`src/rtl/noc_packet_injector.sv`:
```
// rtl/noc_packet_injector.sv - NoC flit injector: packet command + payload stream to header/body/tail flits
//
// Ports:
//   noc_clk, noc_rst              clock, synchronous active-high reset
//   cmd_valid/cmd_ready           packet command handshake (cmd_dst_x, cmd_dst_y, cmd_len)
//   pay_valid/pay_ready/pay_data  payload word stream, one word per body flit
//   out_valid/out_ready/out_flit  flit stream toward the router local port
//   out_is_header, out_is_tail    flit position markers
//   out_vc_ready                  downstream VC free; only gates header launch
//   busy                          packet in progress or flit still held
//   pkt_count                     tail flits accepted by the router (wraps)
module noc_packet_injector #(
  parameter int FLIT_WIDTH = 32,
  parameter int X_WIDTH    = 1,
  parameter int Y_WIDTH    = 1,
  parameter int LEN_WIDTH  = 4,
  parameter int SRC_X      = 0,
  parameter int SRC_Y      = 0
) (
  input  logic                  noc_clk,
  input  logic                  noc_rst,
  input  logic                  cmd_valid,
  output logic                  cmd_ready,
  input  logic [X_WIDTH-1:0]    cmd_dst_x,
  input  logic [Y_WIDTH-1:0]    cmd_dst_y,
  input  logic [LEN_WIDTH-1:0]  cmd_len,
  input  logic                  pay_valid,
  output logic                  pay_ready,
  input  logic [FLIT_WIDTH-1:0] pay_data,
  output logic                  out_valid,
  input  logic                  out_ready,
  output logic [FLIT_WIDTH-1:0] out_flit,
  output logic                  out_is_header,
  output logic                  out_is_tail,
  input  logic                  out_vc_ready,
  output logic                  busy,
  output logic [15:0]           pkt_count
);

  localparam int HDR_BITS = 2*X_WIDTH + 2*Y_WIDTH + LEN_WIDTH + 8;

  localparam logic [1:0] ST_IDLE = 2'd0;
  localparam logic [1:0] ST_HEAD = 2'd1;
  localparam logic [1:0] ST_BODY = 2'd2;

  localparam logic [X_WIDTH-1:0] SRC_X_L = X_WIDTH'(SRC_X);
  localparam logic [Y_WIDTH-1:0] SRC_Y_L = Y_WIDTH'(SRC_Y);

  generate
    if (FLIT_WIDTH < HDR_BITS) begin : g_width_check
      $error("noc_packet_injector: FLIT_WIDTH too small for header fields");
    end
  endgenerate

  logic [1:0]            state;
  logic [X_WIDTH-1:0]    dst_x_q;
  logic [Y_WIDTH-1:0]    dst_y_q;
  logic [LEN_WIDTH-1:0]  len_q;
  logic [LEN_WIDTH-1:0]  rem_q;
  logic [7:0]            seq_q;

  logic                  load_en;
  logic                  hdr_fire;
  logic                  body_fire;
  logic [FLIT_WIDTH-1:0] header_flit;

  // Output register may take a new flit when empty or being drained this edge.
  assign load_en   = !out_valid || out_ready;
  assign hdr_fire  = (state == ST_HEAD) && out_vc_ready && load_en;
  // Reset gating keeps both handshakes closed while reset is asserted,
  // including the first reset cycle before state has returned to IDLE.
  assign cmd_ready = (state == ST_IDLE) && !noc_rst;
  assign pay_ready = (state == ST_BODY) && load_en && !noc_rst;
  assign body_fire = pay_valid && pay_ready;
  assign busy      = (state != ST_IDLE) || out_valid;

  // Header fields packed LSB-first, upper bits zero.
  assign header_flit = FLIT_WIDTH'({seq_q, len_q, SRC_Y_L, SRC_X_L, dst_y_q, dst_x_q});

  always_ff @(posedge noc_clk) begin
    if (noc_rst) begin
      state         <= ST_IDLE;
      dst_x_q       <= '0;
      dst_y_q       <= '0;
      len_q         <= '0;
      rem_q         <= '0;
      seq_q         <= '0;
      out_valid     <= 1'b0;
      out_flit      <= '0;
      out_is_header <= 1'b0;
      out_is_tail   <= 1'b0;
      pkt_count     <= '0;
    end else begin
      case (state)
        ST_IDLE: begin
          if (cmd_valid) begin
            dst_x_q <= cmd_dst_x;
            dst_y_q <= cmd_dst_y;
            len_q   <= cmd_len;
            state   <= ST_HEAD;
          end
        end
        ST_HEAD: begin
          if (hdr_fire) begin
            rem_q <= len_q;
            seq_q <= seq_q + 8'd1;
            state <= (len_q == '0) ? ST_IDLE : ST_BODY;
          end
        end
        ST_BODY: begin
          if (body_fire) begin
            rem_q <= rem_q - LEN_WIDTH'(1);
            if (rem_q == LEN_WIDTH'(1)) begin
              state <= ST_IDLE;
            end
          end
        end
        default: state <= ST_IDLE;
      endcase

      // A new flit overwrites the register on the same edge the old one
      // drains, so back-to-back flits leave no bubble.
      if (hdr_fire) begin
        out_valid     <= 1'b1;
        out_flit      <= header_flit;
        out_is_header <= 1'b1;
        out_is_tail   <= (len_q == '0);
      end else if (body_fire) begin
        out_valid     <= 1'b1;
        out_flit      <= pay_data;
        out_is_header <= 1'b0;
        out_is_tail   <= (rem_q == LEN_WIDTH'(1));
      end else if (out_valid && out_ready) begin
        out_valid <= 1'b0;
      end

      if (out_valid && out_ready && out_is_tail) begin
        pkt_count <= pkt_count + 16'd1;
      end
    end
  end

endmodule

```
`config.mk`:
```
export PLATFORM = asap7
export DESIGN_NAME = noc_packet_injector
export DESIGN_NICKNAME = d
export VERILOG_FILES = /design/src/rtl/noc_packet_injector.sv
export SDC_FILE = /design/constraint.sdc
export NUM_CORES = 1
export LEC_CHECK = 0
export BUFFER_PORTS_ARGS = -buffer_cell BUFx2_ASAP7_75t_R
export CORE_MARGIN = 1
export CORE_UTILIZATION = 40
export CORNER = BC
export DETAILED_ROUTE_END_ITERATION = 8
export PLACE_DENSITY = 0.68
export SLEW_MARGIN = 20
export SYNTH_ARGS = -nofsm -noshare
export SYNTH_HDL_FRONTEND = slang
export SYNTH_SLANG_ARGS = --single-unit
```
`constraint.sdc`:
```
# times in ps, capacitances in fF
create_clock -name noc_clk -period 230 [get_ports noc_clk]
set_clock_uncertainty 20 [all_clocks]
set_input_delay 11.5 -clock noc_clk [delete_from_list [all_inputs] [get_ports noc_clk]]
set_output_delay 11.5 -clock noc_clk [all_outputs]
set_load 2 [all_outputs]
```
==> flow_metrics.py, run 1 <==
metrics = {
    "run_status": {
        "status": "completed",
    },
    "die": {
        "ios": 98,
        "die_area_um2": 173,
        "rows": 40,
        "die_x_um": 13.1,
        "initial_core_util_pct": 41.6,
        "core_area_um2": 120,
        "die_h_um": 13.1,
    },
    "yosys": {
        "yosysUniqueCellTypes": 30,
        "synth_area_leader_cell": "DFFHQNx1",
        "synth_seq_area_share_pct": 41.7,
        "synth_cells": 395,
        "synthTopCellsByArea": "DFFHQNx1 (42%), INVx1 (6.7%), OA211x2 (6.6%)",
        "yosysWarnings": 1,
        "synth_top_area_share_pct": 41.7,
        "avgSynthCellArea_um2": 0.126,
        "ys_ff_latch": 71,
        "syn_nets": 439,
        "syn_area_um2": 49.7,
    },
    "worst_setup_path": {
        "crit_chain": "OR2x2 > AND4x2 > BUFx2",
        "crit_slowest_cell": "DFFHQNx1",
        "worstSetupPathType": "flop to output pin",
        "crit_buf_inv": 1,
        "critical_path.max_stage_delay_ps": 53,
        "startpoint_type": "flop",
        "critPathArrivalTime_ps": 189,
        "required_ps": 199,
        "cp_max_fo": 12,
        "critPathCaptureType": "output pin",
        "crit_family": "simple AND/OR/NAND/NOR gates",
    },
    "final_layout": {
        "antennaDiodeCount": 0,
        "drive_gt1_share_pct": 55.0,
        "syn2layout_area_growth_pct": 38.6,
        "final_net_count": 653,
        "finalNonFillerCells": 694,
    },
    "detailed_routing": {
        "drc_errors": 0,
        "dr.pass1.iters": 3,
        "drt_iter0_markers": 55,
        "wl_um": 1160,
        "wl_m3_um": 535,
        "vias": 4427,
        "highest_layer": "M5",
        "wl_m2_um": 467,
        "viasPerCell": 6.38,
        "wl_per_cell_um": 1.67,
        "wl_m4_um": 102,
        "postRouteAntennaNets": 0,
    },
    "clock_network": {
        "cts_max_level": 3,
        "insertion_delay_ps": 47,
        "clk_pin_slew_ps": 18,
        "cts-root-buf": "BUFx4",
        "cts.sinks": 71,
        "numCtsBuffers": 9,
        "cts_tree": "done",
        "clockBufferDepth": 2,
    },
    "hold_path": {
        "hold_path_class": "input port to flop",
    },
    "timing": {
        "post-route-period-util_pct": 96.0,
        "worst_pin_slew_ps": 73.0,
        "finalHoldViolCount": 0,
        "timing.fmax_mhz": 4530,
        "finalSetupTns_ps": 0,
        "fin_crit_ps": 221,
        "setup_viol": 0,
        "drv_slew": 0,
        "rsz0062_at_grt": "false",
        "relSlewSlack_pct": 77.2,
    },
    "global_route": {
        "grt_max_degree": 26,
        "grt_use_total_pct": 8.29,
        "gr-total-overflow": 0,
        "grt_pass1_vias": 4310,
        "grt_pass1_wl_um": 1910,
    },
    "power": {
        "p_leak_nw": 45.6,
        "powerDensity_nw_per_um2": 14600,
        "peakVddDrop_mv": 6.75,
    },
    "placement": {
        "dpl.cell_count": 561,
        "io_buffers": 97,
        "hpwlAfterDp_um": 766,
        "place_congestion": 0.533,
    },
    "job": {
        "drv_cap": 0,
    },
}
state kept, by name (all words and copies together), names as in the netlist:
register       cells
rem_q              4
len_q              4
state              2
out_is_header      1
out_flit          32
pkt_count         16
out_valid          1
out_is_tail        1
seq_q              8
dst_y_q            1
dst_x_q            1
power breakdown:
group          switching (W)  internal, W  leakage, nW
Sequential        0.00000936     0.000480         11.7
Clock               0.000180     0.000181         1.51
Combinational      0.0000688    0.0000870         32.4
Total               0.000258     0.000748         45.6
synth_stat cells (all sizes together):
master,n
AOI22,3
AND4,6
NAND2,10
OA21,16
OAI22,1
OA211,28
OAI21,15
AND3,27
AO221,1
OR2,24
BUF,26
AND5,1
NOR3,4
AND2,13
NOR2,5
OR3,20
OA31,2
INV,76
OR5,7
DFFHQN,71
AOI211,1
OR4,6
AOI21,4
AOI221,1
AO32,15
XNOR2,6
AO21,6
final timing paths:
kind	startpoint	cells after the start	end	slack (ps)
worst max-delay path	out_valid	3	pay_ready	9
worst min-delay path	noc_rst	5	pkt_count[13]	1
worst max register to register	out_valid	5	out_flit[20]	14
worst min register to register	pkt_count[13]	1	pkt_count[13]	26
metrics by stage:
step | util [%] | setup slack [ps] | hold WS (ps) | instance area [um^2] | total power (W)
after detailed placement | 48.9 | 14.6 | 9.53 | 58.5 | 0.000620
final | 57.6 | 9.20 | 1.48 | 68.9 | 0.00101
after floorplan | - | 24.9 | -4.46 | 49.7 | 0.000586
after CTS | 57.5 | 5.88 | -1.42 | 68.8 | 0.00101
after global routing | 57.6 | 3.26 | 0.456 | 68.9 | 0.00103
after global placement | 48.9 | 17.2 | 8.73 | 58.5 | 0.000620
layout make-up:
class	count	area, um^2
clock inverter	4	0.292
fill	621	50.7
multi-input combinational	222	23.6
clock buffer	12	1.59
sequential	71	20.7
timing repair buffer	229	17.0
inverter	76	3.34
tap	80	2.33
kinds of logic (layout without fill, tap and decap cells):
logic type / count (synthesis) / count (layout) / synth area share, %
AOI/OAI and AO/OA: 93 / 93 / 22.0
xor gates and xnor gates: 6 / 6 / 1.94
buffers and inverters: 102 / 321 / 10.9
DFF: 71 / 71 / 41.7
and+or+nand+nor: 123 / 123 / 23.5
cells in the final DEF (no fill, tap or decap), types with 7 or more instances in the layout:
| cell type | n |
|---|---|
| BUFx2 | 214 |
| INVx1 | 75 |
| DFFHQNx1 | 71 |
| OA211x2 | 28 |
| AND3x1 | 27 |
| OR2x2 | 24 |
| OR3x1 | 20 |
| OA21x2 | 16 |
| AO32x1 | 15 |
| OAI21x1 | 15 |
| AND2x2 | 13 |
| BUFx3 | 13 |
| NAND2x1 | 10 |
| BUFx4 | 9 |
| OR5x1 | 7 |
timing repair:
item                                    in CTS  in global routing
endpoints found under the hold margin       56                  1
endpoints found under the setup margin       1                  1
setup buffers                                0                  0
hold buffers                               116                  1
gates resized for setup                      1                  1
worst reg2reg max path: cells and delay by family, from the launching register on:
kind                   cells  stage delay, ps
AND/OR/NAND/NOR            3              93
AO/OA/AOI/OAI              1              25
buffers and inverters      1              25
flip-flops                 1              53
routing by layer:
metal / vias up / track usage [%]
M4: 60 / 2.87
M1: 1775 / -
M5: 0 / 3.77
M7: - / 0
M3: 262 / 15.5
M2: 2330 / 18.6
M6: 0 / 0
No activity file was read; power rests on OpenSTA's default activity.
==> run 2: changes to the inputs <==
Settings changed: CORE_UTILIZATION 40 to 30, PLACE_DENSITY 0.68 to 0.51.
==> run 2 against run 1 <==
Net effect: first-iteration DRC count decreased by 22%; flip-flop and latch count unchanged; sequential power barely moved; wire length rose by 5.3%; critical endpoint unchanged; largest cell class unchanged.
==> flow_metrics.py, run 2 (synthesis results as in run 1) <==
metrics = {
    "timing": {
        "worst_pin_slew_ps": 73.9,
        "timing.fmax_mhz": 4490,
        "drv_slew": 0,
        "fin_crit_ps": 223,
        "relSlewSlack_pct": 76.9,
        "finalHoldViolCount": 0,
        "finalSetupTns_ps": 0,
        "setup_ws_ps": 7.43,
        "rsz0062_at_grt": "false",
        "post-route-period-util_pct": 96.8,
        "setup_viol": 0,
    },
    "die": {
        "die_x_um": 14.9,
        "ios": 98,
        "die_area_um2": 221,
        "core_area_um2": 162,
        "initial_core_util_pct": 30.6,
        "die_h_um": 14.9,
        "rows": 47,
    },
    "final_layout": {
        "syn2layout_area_growth_pct": 42.0,
        "n_fill_cell": 833,
        "largest_reg_flops": 32,
        "layout_commonest_cell": "BUFx2",
        "postLayoutCoreUtil_pct": 43.5,
        "antennaDiodeCount": 0,
        "final_net_count": 658,
        "final_cell_mix": "BUFx2 (214), INVx1 (75), DFFHQNx1 (71)",
        "finalNonFillerCells": 713,
        "drive_gt1_share_pct": 55.4,
        "reg.largest.list": "out_flit: 32 flops, pkt_count: 16 flops, seq_q: 8 flops",
        "regMostFlops": "out_flit",
    },
    "worst_setup_path": {
        "reg2reg_slack_ps": 16,
        "timing.rr.end": "out_flit[13]",
        "critPathCaptureType": "output pin",
        "cp_max_fo": 10,
        "worstRegToRegCells": 7,
        "r2r-start": "out_valid",
        "critPathArrivalTime_ps": 191,
        "required_ps": 199,
        "startpoint_type": "flop",
        "worstSetupPathType": "flop to output pin",
    },
    "placement": {
        "place_congestion": 0.544,
        "place_ws_ps": 20.6,
        "hpwlAfterDp_um": 828,
        "io_buffers": 97,
        "dpl.cell_count": 578,
    },
    "detailed_routing": {
        "drt_iter0_markers": 43,
        "viasPerCell": 6.13,
        "postRouteAntennaNets": 0,
        "drc_errors": 0,
        "vias": 4374,
        "wl_um": 1220,
        "dr.pass1.iters": 6,
        "wl_per_cell_um": 1.71,
    },
    "global_route": {
        "grt_pass1_wl_um": 2000,
        "grt_max_degree": 21,
        "grt_use_total_pct": 6.92,
        "gr-total-overflow": 0,
        "grt_pass1_vias": 4309,
    },
    "power": {
        "peakVddDrop_mv": 5.03,
        "clkPwrFrac_pct": 42.9,
        "p_sw_w": 0.000256,
        "p_sw_share_pct": 22.6,
        "p_leak_nw": 47.1,
        "p_int_w": 0.000878,
        "powerDensity_nw_per_um2": 16100,
        "p_seq_share_pct": 43.2,
        "combPwrFrac_pct": 14.0,
    },
    "job": {
        "drv_cap": 0,
    },
    "run_status": {
        "status": "completed",
    },
    "hold_path": {
        "holdPathEnd": "out_flit[31]",
        "hold_path_class": "input port to flop",
        "hold_depth": 5,
        "min-delay-start": "pay_data[31]",
    },
    "clock_network": {
        "clockBufferDepth": 2,
        "cts_max_level": 3,
        "cts.sinks": 71,
        "cts_tree": "done",
        "cts-root-buf": "BUFx4",
        "numCtsBuffers": 9,
        "clk_pin_slew_ps": 19,
        "insertion_delay_ps": 47,
    },
}
run 2: through the flow:
stage / power, W / cell area, um^2 / hold WS, ps
after floorplan: 0.000586 / 49.7 / -4.46
after global placement: 0.000623 / 59.2 / 9.49
after detailed placement: 0.000623 / 59.2 / 9.94
after CTS: 0.00114 / 70.4 / 0.653
after global routing: 0.00116 / 70.6 / 0.814
final: 0.00113 / 70.6 / 2.93
run 2: critical path, stage by stage, from the launching register on:
cell	delay, ps
DFFHQNx1	46
BUFx3	18
OR2x2	18
AND4x2	37
BUFx2	21
run 2: what timing repair did:
item                                    in CTS  in global routing
hold buffers                               117                  0
cloned                                       0                  0
pin swaps                                    0                  0
gates resized for setup                      1                  1
setup buffers                                0                  2
endpoints found under the setup margin       1                  1
endpoints found under the hold margin       55                  0
run 2: area by class of cell:
cell class	instances	area (um^2)	share of cell area, %
Clock buffer	15	2.61	3.70
Clock inverter	1	0.0729	0.103
Inverter	76	3.34	4.73
Multi-Input combinational cell	222	23.6	33.4
Sequential cell	71	20.7	29.3
Tap cell	94	2.74	3.88
Timing Repair Buffer	234	17.5	24.8
run 2: worst max-delay path by stage:
stage	startpoint	endpoint	depth (start not counted)
finish	out_valid	pay_ready	4
global route	out_valid	pay_ready	4
CTS	out_valid	pay_ready	4
detailed placement	out_valid	pkt_count[11]	6
global placement	out_valid	pkt_count[11]	6
floorplan	out_valid	rem_q[0]	6
run 2: per-layer routing:
metal  vias up  GRT usage, %  wire length [um]
M1        1785             -                 -
M2        2302          15.8               515
M3         228          12.7               547
M4          59          2.47               102
M5           0          3.01                54
M6           0             0                 0
M7           -             0                 0
run 2: power by group through the flow:
| stage | Clock, W | Combinational, W | Sequential (W) |
|---|---|---|---|
| 2_1_floorplan | 0 | 0.0000792 | 0.000507 |
| 4_1_cts | 0.000494 | 0.000158 | 0.000490 |
| 6_report | 0.000486 | 0.000158 | 0.000490 |
| 3_5_place_dp | 0 | 0.000116 | 0.000507 |
| 3_3_place_gp | 0 | 0.000116 | 0.000507 |
| 5_1_grt | 0.000507 | 0.000166 | 0.000490 |
==> run 3: changes to the inputs <==
Settings changed: CORE_UTILIZATION 30 to 45, PLACE_DENSITY 0.51 to 0.7.
==> run 3 against run 2 <==
Net effect: critical path depth up 3; wire length fell by 5.1%; flip-flop and latch count unchanged; sequential power hardly changed; setup slack got worse by 0.44 ps; via count rose by 1.1%; clock power fell by 10%; first-iteration DRC count rose to 2.8 times the previous value; combinational power hardly changed; non-clock buffer count up 12; power down 4.4%; sequential share of layout area is essentially flat; critical path type is now flop to flop.
==> flow_metrics.py, run 3 (synthesis results as in run 1) <==
metrics = {
    "run_status": {
        "status": "completed",
    },
    "final_layout": {
        "drive_gt1_share_pct": 56.3,
        "finalNonFillerCells": 707,
        "final_net_count": 670,
        "reg.largest.list": "out_flit: 32 flops, pkt_count: 16 flops, seq_q: 8 flops",
        "layout_commonest_cell": "BUFx2",
        "largest_reg_flops": 32,
        "syn2layout_area_growth_pct": 42.0,
        "antennaDiodeCount": 0,
        "postLayoutCoreUtil_pct": 65.7,
        "regMostFlops": "out_flit",
        "final_cell_mix": "BUFx2 (240), INVx1 (75), DFFHQNx1 (71)",
    },
    "clock_network": {
        "numCtsBuffers": 9,
        "cts_max_level": 3,
        "cts_tree": "done",
        "cts-root-buf": "BUFx2",
        "clockBufferDepth": 2,
        "clk_pin_slew_ps": 28,
        "cts.sinks": 71,
        "cts_setup_buffers": 0,
        "insertion_delay_ps": 47,
    },
    "detailed_routing": {
        "postRouteAntennaNets": 0,
        "drc_errors": 0,
        "drt_iter0_markers": 120,
        "wl_um": 1160,
        "wl_per_cell_um": 1.64,
        "dr.pass1.iters": 2,
        "viasPerCell": 6.25,
        "vias": 4422,
    },
    "timing": {
        "finalHoldViolCount": 0,
        "timing.fmax_mhz": 4480,
        "post-route-period-util_pct": 97.0,
        "worst_pin_slew_ps": 74.0,
        "fin_crit_ps": 223,
        "finalSetupTns_ps": 0,
        "drv_slew": 0,
        "relSlewSlack_pct": 76.9,
        "rsz0062_at_grt": "false",
        "setup_viol": 0,
    },
    "global_route": {
        "grt_pass1_vias": 4323,
        "grt_max_degree": 27,
        "gr-total-overflow": 0,
        "grt_use_total_pct": 9.20,
        "grt_pass1_wl_um": 1860,
    },
    "worst_setup_path": {
        "critPathArrivalTime_ps": 243,
        "startpoint_type": "flop",
        "reg2reg_slack_ps": 7,
        "critPathCaptureType": "flop",
        "required_ps": 250,
        "worstSetupPathType": "flop to flop",
        "cp_max_fo": 15,
    },
    "placement": {
        "hpwlAfterDp_um": 755,
        "place_congestion": 0.534,
        "io_buffers": 97,
        "dpl.cell_count": 557,
    },
    "power": {
        "peakVddDrop_mv": 5.92,
        "powerDensity_nw_per_um2": 15400,
        "p_leak_nw": 47.2,
    },
    "die": {
        "die_x_um": 12.5,
        "die_area_um2": 156,
        "die_h_um": 12.5,
        "ios": 98,
        "rows": 38,
        "core_area_um2": 107,
        "initial_core_util_pct": 46.2,
    },
    "hold_path": {
        "hold_path_class": "input port to flop",
    },
    "job": {
        "drv_cap": 0,
    },
}
## run 3: cell count changes in the layout (fill, tap and decap cells not counted)
cell    change
BUFx12      -3
BUFx24      +1
BUFx4       -9
BUFx2      +26
BUFx4f      +2
BUFx3       -5
## run 3: power breakdown
group	total [W]	internal, W	switching [W]
clock network	0.000436	0.000258	0.000177
registers	0.000489	0.000479	0.00000939
logic	0.000160	0.0000901	0.0000698
total	0.00108	0.000828	0.000256
## run 3: worst max-delay path: stages, from the launching register on
cell and delay [ps]:
DFFHQNx1 54, OR2x2 25, AND5x2 43, BUFx6f 23
AOI22x1 9, BUFx2 16, AOI21x1 7, BUFx2 14
## run 3: worst paths after layout
path,startpoint,to,depth (start not counted)
max reg2reg,out_valid,out_flit[6],7
min reg2reg,pkt_count[13],pkt_count[13],1
max,out_valid,out_flit[6],7
min,pay_data[17],out_flit[17],5
## run 3: metrics by stage
stage          instance area, um^2  setup WS (ps)  total power [W]  hold slack [ps]
5_1_grt                       70.6           2.02          0.00111            0.297
3_3_place_gp                  58.4           22.6         0.000620             9.33
2_1_floorplan                 49.7           24.9         0.000586            -4.46
3_5_place_dp                  58.4           19.2         0.000621             9.50
6_report                      70.6           6.99          0.00108             2.42
4_1_cts                       69.3           2.89          0.00108            -21.3
## run 3: layer usage
metal  wire (um)  up-vias  global-route usage, %
M1             -     1809                      -
M2           438     2307                   19.6
M3           549      255                   18.5
M4           123       51                   3.41
M5            47        0                   3.45
M6             0        0                      0
M7             0        -                      0
## run 3: repair_timing
action	CTS	global route
setup endpoints to repair	1	3
hold buffers	116	18
hold endpoints to repair	55	16
gates resized for setup	1	1
## run 3: layout make-up
class,instances,area (um^2)
fill,530,36.9
multi-input combinational,222,23.6
sequential,71,20.7
timing repair buffer,246,18.3
inverter,76,3.34
clock buffer,15,2.32
tap,76,2.22
clock inverter,1,0.0729
